$ cat src/rtl/priority_request_latch_pkg.sv
// priority_request_latch_pkg: shared FSM state type and request code constants
package priority_request_latch_pkg;
  typedef enum logic {IDLE, OFFER} state_t;
  localparam logic [1:0] CODE_A = 2'b11;
  localparam logic [1:0] CODE_B = 2'b10;
  localparam logic [1:0] CODE_C = 2'b01;
  localparam logic [1:0] CODE_D = 2'b00;
endpackage

$ cat src/rtl/priority_request_latch_if.sv
// priority_request_latch_if: request lines, offered code handshake and status
interface priority_request_latch_if;
  logic A, B, C, D;
  logic W, Y, VALID, READY, OVF;
  logic [3:0] PEND;
  modport master (output A, B, C, D, READY, input W, Y, VALID, OVF, PEND);
  modport slave (input A, B, C, D, READY, output W, Y, VALID, OVF, PEND);
endinterface

$ cat src/rtl/priority_request_latch_enc.sv
// prio_enc4: 4-to-2 priority encoder over {A,B,C,D} with any-set flag
module prio_enc4
  import priority_request_latch_pkg::*;
(
  input  logic [3:0] pend,
  output logic [1:0] code,
  output logic       any
);
  assign code = pend[3] ? CODE_A : pend[2] ? CODE_B : pend[1] ? CODE_C : CODE_D;
  assign any = |pend;
endmodule

$ cat src/rtl/priority_request_latch.sv
// priority_request_latch: synchronizes async request lines, latches rising edges, offers highest-priority code
module priority_request_latch
  import priority_request_latch_pkg::*;
#(
  parameter int SYNC_STAGES = 2
) (
  input  logic clk,
  input  logic reset_n,
  priority_request_latch_if.slave bus
);
  logic [3:0] req, sync_q [SYNC_STAGES], prev_q, rise_q, pend_q, pend_d, pend_m, clr;
  logic [1:0] code_q, code_d, win;
  logic ovf_q, ovf_d, any, hs, load;
  state_t state_q, state_d;
  assign req = {bus.A, bus.B, bus.C, bus.D};
  prio_enc4 u_enc (.pend(pend_m), .code(win), .any(any));
  always_comb begin
    hs = state_q == OFFER && bus.READY;
    clr = hs ? 4'b0001 << code_q : 4'b0000;
    pend_m = pend_q & ~clr;
    // a new edge on a line being cleared this cycle re-arms it without overflow
    pend_d = pend_m | rise_q;
    ovf_d = ovf_q | |(rise_q & pend_m);
    load = state_q == IDLE || hs;
    state_d = load ? (any ? OFFER : IDLE) : state_q;
    code_d = load && any ? win : code_q;
  end
  always_ff @(posedge clk or negedge reset_n) begin
    if (!reset_n) begin
      for (int i = 0; i < SYNC_STAGES; i++) sync_q[i] <= '0;
      prev_q <= '0;
      rise_q <= '0;
      pend_q <= '0;
      ovf_q <= 1'b0;
      code_q <= CODE_D;
      state_q <= IDLE;
    end else begin
      sync_q[0] <= req;
      for (int i = 1; i < SYNC_STAGES; i++) sync_q[i] <= sync_q[i-1];
      prev_q <= sync_q[SYNC_STAGES-1];
      rise_q <= sync_q[SYNC_STAGES-1] & ~prev_q;
      pend_q <= pend_d;
      ovf_q <= ovf_d;
      code_q <= code_d;
      state_q <= state_d;
    end
  end
  assign bus.VALID = state_q == OFFER;
  assign bus.W = code_q[1];
  assign bus.Y = code_q[0];
  assign bus.OVF = ovf_q;
  assign bus.PEND = pend_q;
endmodule

$ cat src/flat_wrapper.sv
// flat-port wrapper written by rule: the top's interface ports become plain ports
module priority_request_latch_flat import priority_request_latch_pkg::*;
#(
  parameter int SYNC_STAGES = 2
)
  (clk, reset_n, bus_A, bus_B, bus_C, bus_D, bus_READY, bus_W, bus_Y, bus_VALID, bus_OVF, bus_PEND);
  priority_request_latch_if bus_i ();
  input  logic clk;
  input  logic reset_n;
  input wire logic [$bits(bus_i.A)-1:0] bus_A;
  input wire logic [$bits(bus_i.B)-1:0] bus_B;
  input wire logic [$bits(bus_i.C)-1:0] bus_C;
  input wire logic [$bits(bus_i.D)-1:0] bus_D;
  input wire logic [$bits(bus_i.READY)-1:0] bus_READY;
  output wire logic [$bits(bus_i.W)-1:0] bus_W;
  output wire logic [$bits(bus_i.Y)-1:0] bus_Y;
  output wire logic [$bits(bus_i.VALID)-1:0] bus_VALID;
  output wire logic [$bits(bus_i.OVF)-1:0] bus_OVF;
  output wire logic [$bits(bus_i.PEND)-1:0] bus_PEND;
  assign bus_i.A = bus_A;
  assign bus_i.B = bus_B;
  assign bus_i.C = bus_C;
  assign bus_i.D = bus_D;
  assign bus_i.READY = bus_READY;
  assign bus_W = bus_i.W;
  assign bus_Y = bus_i.Y;
  assign bus_VALID = bus_i.VALID;
  assign bus_OVF = bus_i.OVF;
  assign bus_PEND = bus_i.PEND;
  priority_request_latch #(.SYNC_STAGES(SYNC_STAGES)) u_core (.clk(clk), .reset_n(reset_n), .bus(bus_i));
endmodule
$ cat config.mk
export PLATFORM = asap7
export DESIGN_NAME = priority_request_latch_flat
export DESIGN_NICKNAME = d
export VERILOG_FILES = /design/src/rtl/priority_request_latch_pkg.sv /design/src/rtl/priority_request_latch_if.sv /design/src/rtl/priority_request_latch_enc.sv /design/src/rtl/priority_request_latch.sv /design/src/flat_wrapper.sv
export SDC_FILE = /design/constraint.sdc
export NUM_CORES = 1
export LEC_CHECK = 0
export BUFFER_PORTS_ARGS = -buffer_cell BUFx2_ASAP7_75t_R
export CAP_MARGIN = 40
export CORE_MARGIN = 0.75
export CORE_UTILIZATION = 55
export CORNER = BC
export DETAILED_ROUTE_END_ITERATION = 8
export GPL_TIMING_DRIVEN = 0
export HOLD_SLACK_MARGIN = 6.0
export PLACE_DENSITY_LB_ADDON = 0.08
export SETUP_SLACK_MARGIN = 30.0
export SLEW_MARGIN = 30
export SYNTH_ARGS = -nofsm -noshare
export SYNTH_HDL_FRONTEND = slang
export SYNTH_HIERARCHICAL = 1
export SYNTH_MINIMUM_KEEP_SIZE = 0
export SYNTH_SLANG_ARGS = --single-unit
$ cat constraint.sdc
# times in ps, capacitances in fF
create_clock -name clk -period 220 [get_ports clk]
set_input_delay 0 -clock clk [delete_from_list [all_inputs] [get_ports clk]]
set_output_delay 0 -clock clk [all_outputs]
set_load 2 [all_outputs]
==> run summary, run 1 <==
clock root cell -> BUFx2
Worst R2R Start -> u_core/bus.VALID$_DFFE_PN0P_
worst hold start -> bus_C
fmax -> 5130 MHz
status -> finished clean
top cell type's share of synthesized area -> 0.686
Fill cells -> 90
die area -> 41.1 µm²
GP Congestion -> 0.485
WL/cell -> 1.18 µm
routed wire length on M3 -> 121 µm
fin crit period -> 195 ps
clk_skew -> 2.76 ps
share of layout cells above drive strength 1 -> 0.432
WL M2 -> 67 µm
Post-route DRC -> 0
Boundary Pins -> 15
Synth warnings -> 34
worst-skew pair later-pin latency -> 36 ps
Final Hold Viols -> 0
drt via density -> 4.91
Detailed Place HPWL -> 133 µm
H-tree Lvls -> 1
Post-synth top cells -> DFFASRHQNx1 (24), INVx1 (18), AND2x2 (5)
Rows -> 17
unrepaired setup endpoints after global routing -> yes
die height -> 6.41 µm
Sink Count -> 24
FFs w/ async S/R, synth -> 1.00
final setup margin -> 25.1 ps
first-pass GRT wire length -> 375 µm
CTS clk-pin slew, worst paths -> 28 ps
Total Nets Final -> 154
WHS -> 7.48 ps
Starting Density -> 0.594
M4 Wirelength -> 16 µm
Die W -> 6.41 µm
largest net degree at the start of global routing -> 25
Gate Count Post-Synth -> 76
slew margin rel. -> 0.774
via count -> 883
Num CTS Buffers -> 3
vias in the first global route -> 894
Leak -> 0.00892 µW
antenna viol nets, final -> 0
ys flop type -> DFFASRHQNx1
Core Area -> 22.3 µm²
Hold Path Class -> in -> reg
grt total ovfl -> 0
PortBufs -> 14
Antenna Cells -> 0
clock buffer depth -> 2
final WL -> 213 µm
placement-stage worst setup slack -> 19.5 ps
setup TNS -> 0 ps
Worst setup EP type -> flip-flop
biggest area consumer among synthesized cells -> DFFASRHQNx1
drt first pass iters -> 2
Startpoint Class -> flip-flop
DR iter-0 viols -> 14
Setup-failing EPs final -> 0
Post-Syn Area -> 13.3 µm²
CTS tree -> built
maxcap violations -> 0
Seq cells post-synth -> 24
Worst EP arrival -> 219 ps
pwr dens -> 24,500 nW/µm²
Cell variety after synth -> 20
Syn Area/Cell -> 0.174 µm²
Setup crit start -> u_core/bus.VALID$_DFFE_PN0P_
Post-Route Utilization -> 0.852
Max VDD drop -> 10,700 µV
area delta synth->final -> 43.3%
Seq/Total Area, Yosys -> 0.686
period utilization -> 0.886
All-Layer GR Usage -> 0.0731
Least-Margin Pin Slew -> 72.2 ps
crit-path max FO -> 5
count leader, synth -> DFFASRHQNx1
Critical Path RT -> 244 ps
largest cells by area after synthesis -> DFFASRHQNx1 (69%), INVx1 (5.9%), AND2x2 (3.3%)
final max-slew violation count -> 0
worst setup path category -> reg -> reg
-- state kept, by name, summed over array words and instances, names as in the netlist --
register,cells
u_core/bus.VALID,1
u_core/prev_q,4
u_core/bus.OVF,1
u_core/bus.PEND,4
u_core/sync_q,8
u_core/code_q,2
u_core/rise_q,4
-- cells in the final DEF (no fill, tap or decap) --
master       Yosys  layout
OR3x2            1       1
DFFASRHQNx1     24      24
AND4x1           1       1
BUFx8            0       1
NOR2x1           2       2
AND2x2           5       5
INVx1           18      18
NAND2x1          2       2
AOI21x1          1       1
INVx3            2       2
OA21x2           2       2
OAI21x1          3       3
OR2x6            1       1
BUFx3            0       7
AOI211x1         1       1
TIEHIx1          1      24
AO21x1           3       3
AND4x2           1       1
BUFx2            0      39
OR2x2            3       3
OR4x1            2       2
OAI22x1          1       1
AND3x1           2       1
AND3x4           0       1
-- cells by family (layout without fill, tap and decap cells) --
group	count (synthesis)	count (layout)	synth area share
compound gates	11	11	0.0946
buf+inv	20	67	0.0704
flops	24	24	0.686
other cells	1	24	0.00330
simple gates	20	20	0.145
-- path summary, 6_finish.rpt --
path                                                      to  slack, ps  cells after the start
max in group asynchronous       u_core/code_q[0]$_DFFE_PN0P_        187                      5
worst min-delay path              u_core/sync_q[5]$_DFF_PN0_          7                      5
worst max register to register  u_core/code_q[1]$_DFFE_PN0P_         25                      7
min in group asynchronous         u_core/prev_q[3]$_DFF_PN0_         16                      5
worst max-delay path            u_core/code_q[1]$_DFFE_PN0P_         25                      7
worst min register to register    u_core/sync_q[0]$_DFF_PN0_         30                      1
-- layer usage --
layer	part of all wire	vias up	global-route usage
M3	0.57	47	0.167
M4	0.075	10	0.0204
M1	-	346	-
M5	0.033	0	0.0316
M2	0.31	480	0.137
M6	0	0	0
M7	0	-	0
-- through the flow --
step | cells | power, µW | area [µm²]
global route | 180 | 481 | 19.0
CTS | 179 | 463 | 18.9
global placement | 147 | 344 | 16.3
floorplan | 99 | 309 | 14.3
finish | 180 | 465 | 19.0
detailed placement | 147 | 346 | 16.3
-- cell type report --
| class | count | area [µm²] | share of cell area |
|---|---|---|---|
| Sequential cell | 24 | 9.10 | 0.479 |
| Multi-Input combinational cell | 31 | 3.30 | 0.173 |
| Timing Repair Buffer | 43 | 3.24 | 0.170 |
| Tie cell | 24 | 1.05 | 0.0553 |
| Tap cell | 34 | 0.991 | 0.0522 |
| Inverter | 20 | 0.933 | 0.0491 |
| Clock buffer | 4 | 0.394 | 0.0207 |
-- power breakdown --
| group | internal (µW) | total (µW) | switching (µW) |
|---|---|---|---|
| Clock | 39.1 | 86.8 | 47.6 |
| Combinational | 98.8 | 183 | 84.0 |
| Sequential | 172 | 195 | 22.8 |
| Total | 310 | 465 | 154 |
-- worst max-delay path, stage by stage, from the launching register on --
cell         delay, ps
DFFASRHQNx1         56
INVx3               13
AND3x4              22
AOI21x1             11
OR2x6               21
OR3x2               26
OAI21x1             11
OA21x2              21
-- what timing repair did --
item,CTS,global route
pin swaps,1,5
hold endpoints to repair,33,0
setup buffers,6,1
endpoints found under the setup margin,2,2
resized for setup,1,0
hold buffers,22,0
Note: power is estimated with default switching activity, not from simulation.
==> inputs of run 2 (changes only) <==
Settings changed: PLACE_DENSITY_LB_ADDON 0.08 to 0.12.
==> run 2 against run 1 <==
  * Critical endpoint is now u_core/code_q[0]$_DFFE_PN0P_
  * Critical path depth fell by 1
  * Clock skew rose by 0.58 ps
  * Flip-flop and latch count did not move
  * Setup slack got worse by 2.5 ps
  * Sequential share of layout area rose by 1.6 points
  * Worst hold slack got worse by 1.6 ps
  * Core utilization fell by 2.7 points
  * Sequential power barely moved
  * Final cell count fell by 2.8%
  * Power fell by 7.1%
==> run summary, run 2 (synthesized netlist as in run 1, its figures left out) <==
Post-route DRC -> 0 (unchanged)
Final Hold Viols -> 0 (unchanged)
DR iter-0 viols -> 13 (-1)
PortBufs -> 14 (unchanged)
vias in the first global route -> 919 (+2.8%)
critical-path cell with the highest stage delay -> DFFASRHQNx1
All-Layer GR Usage -> 0.0707 (-0.00241)
via count -> 858 (-2.8%)
first-pass GRT wire length -> 375 µm (unchanged)
slew margin rel. -> 0.774 (-0.000966)
Total Nets Final -> 150 (-2.6%)
H-tree Lvls -> 1 (unchanged)
R2R Path End -> u_core/code_q[0]$_DFFE_PN0P_
Num CTS Buffers -> 3 (unchanged)
most flop-heavy register -> u_core/sync_q
Worst EP arrival -> 222 ps (+3 ps)
clk_skew -> 3.34 ps (+0.577 ps)
Worst R2R Start -> u_core/bus.VALID$_DFFE_PN0P_
WL/cell -> 1.20 µm (+1.4%)
Hold Path Class -> in -> async
final max-slew violation count -> 0 (unchanged)
setup TNS -> 0 ps (unchanged)
placement-stage worst setup slack -> 20.3 ps (+0.848 ps)
grt total ovfl -> 0 (unchanged)
maxcap violations -> 0 (unchanged)
Core Area -> 22.3 µm² (unchanged)
WHS -> 5.90 ps (-1.58 ps)
clock buffer depth -> 2 (unchanged)
worst-skew pair later-pin latency -> 35 ps (about the same)
Reg2Reg Setup Slack -> 23 ps (-2 ps)
die area -> 41.1 µm² (unchanged)
Die W -> 6.41 µm (unchanged)
antenna viol nets, final -> 0 (unchanged)
largest net degree at the start of global routing -> 25 (unchanged)
worst r2r path cells -> 6 (-1)
commonest non-fill, non-tap cell in the layout -> BUFx2
Leak -> 0.00838 µW (-6.1%)
most frequent cells in the layout -> BUFx2 (38), DFFASRHQNx1 (24), TIEHIx1 (24)
Setup-failing EPs final -> 0 (unchanged)
Detailed Place HPWL -> 130 µm (-2.4%)
slowest stage delay, CP -> 55 ps (about the same)
Least-Margin Pin Slew -> 72.5 ps (+0.309 ps)
Fill cells -> 104 (+16%)
die height -> 6.41 µm (unchanged)
CTS tree -> built
drt via density -> 4.90 (about the same)
unrepaired setup endpoints after global routing -> yes
Max VDD drop -> 10,600 µV (-0.75%)
Rows -> 17 (unchanged)
period utilization -> 0.897 (+0.0111)
Sink Count -> 24 (unchanged)
fmax -> 5070 MHz (-1.2%)
Boundary Pins -> 15 (unchanged)
drt first pass iters -> 2 (unchanged)
critical path cell sequence -> OR4x1 > AND2x2 > OR2x6 > OR3x2 > OAI21x1 > OA21x2
CTS clk-pin slew, worst paths -> 28 ps (about the same)
final WL -> 210 µm (-1.4%)
Worst setup EP type -> flip-flop
fin crit period -> 197 ps (+2.45 ps)
pwr dens -> 23,500 nW/µm² (-4.0%)
area delta synth->final -> 38.7%
status -> finished clean
final setup margin -> 22.7 ps (-2.45 ps)
FF+latch area -> 9.10 µm² (unchanged)
max reg flops -> 8 (unchanged)
crit-path max FO -> 4 (-1)
Startpoint Class -> flip-flop
final std cells w/o fill -> 175 (-2.8%)
clock root cell -> BUFx2
share of layout cells above drive strength 1 -> 0.411 (-0.0202)
GP Congestion -> 0.495 (+2.2%)
Starting Density -> 0.594 (unchanged)
Critical Path RT -> 244 ps (about the same)
placed cells -> 147 (unchanged)
Antenna Cells -> 0 (unchanged)
footprint of the multi-input gates -> 3.19 µm² (-3.1%)
worst setup path category -> reg -> reg
Post-Route Utilization -> 0.824 (-0.0275)
run 2: where the power goes:
part           internal [µW]  total (µW)  switching, µW
sequential               172         196           23.5
combinational           89.5         171           81.3
clock                   18.8        64.9           46.1
run 2: layout make-up:
type / instances / area share
Clock buffer: 3 / 0.0119
Tie cell: 24 / 0.0571
Multi-Input combinational cell: 31 / 0.174
Sequential cell: 24 / 0.495
Timing Repair Buffer: 39 / 0.158
Inverter: 20 / 0.0508
Tap cell: 34 / 0.0539
run 2: timing repair:
action | 4_1_cts | 5_1_grt
resized for setup | 0 | 1
endpoints found under the hold margin | 33 | 0
endpoints found under the setup margin | 2 | 2
gates cloned | 0 | 0
pin swaps | 1 | 0
hold buffers | 21 | 0
setup buffers | 4 | 0
run 2: worst max-delay path by stage:
stage                                  from                      endpoint  slack [ps]  depth (start not counted)
3_3_place_gp   u_core/code_q[0]$_DFFE_PN0P_  u_core/code_q[0]$_DFFE_PN0P_          21                          6
5_1_grt        u_core/code_q[0]$_DFFE_PN0P_  u_core/code_q[1]$_DFFE_PN0P_          17                          6
6_report       u_core/bus.VALID$_DFFE_PN0P_  u_core/code_q[0]$_DFFE_PN0P_          23                          6
3_5_place_dp   u_core/code_q[0]$_DFFE_PN0P_  u_core/code_q[1]$_DFFE_PN0P_          20                          6
4_1_cts        u_core/bus.VALID$_DFFE_PN0P_  u_core/code_q[1]$_DFFE_PN0P_          24                          6
2_1_floorplan  u_core/code_q[0]$_DFFE_PN0P_  u_core/code_q[0]$_DFFE_PN0P_          28                          6
run 2: metal layers:
metal	vias up	wire, µm	GRT usage
M1	337	-	-
M2	485	70	0.125
M3	30	125	0.178
M4	6	10	0.0193
M5	0	4	0.0169
M6	0	0	0
M7	-	0	0
run 2: worst max-delay path, delay by kind of cell (launching register included):
| family | cells | cell delay [ps] |
|---|---|---|
| flops | 1 | 55 |
| compound gates | 2 | 32 |
| simple gates | 4 | 98 |
run 2: through the flow:
step / cell area (µm²) / total power, µW
floorplan: 14.3 / 309
global placement: 16.3 / 344
detailed placement: 16.3 / 347
CTS: 18.4 / 430
global route: 18.4 / 447
finish: 18.4 / 432
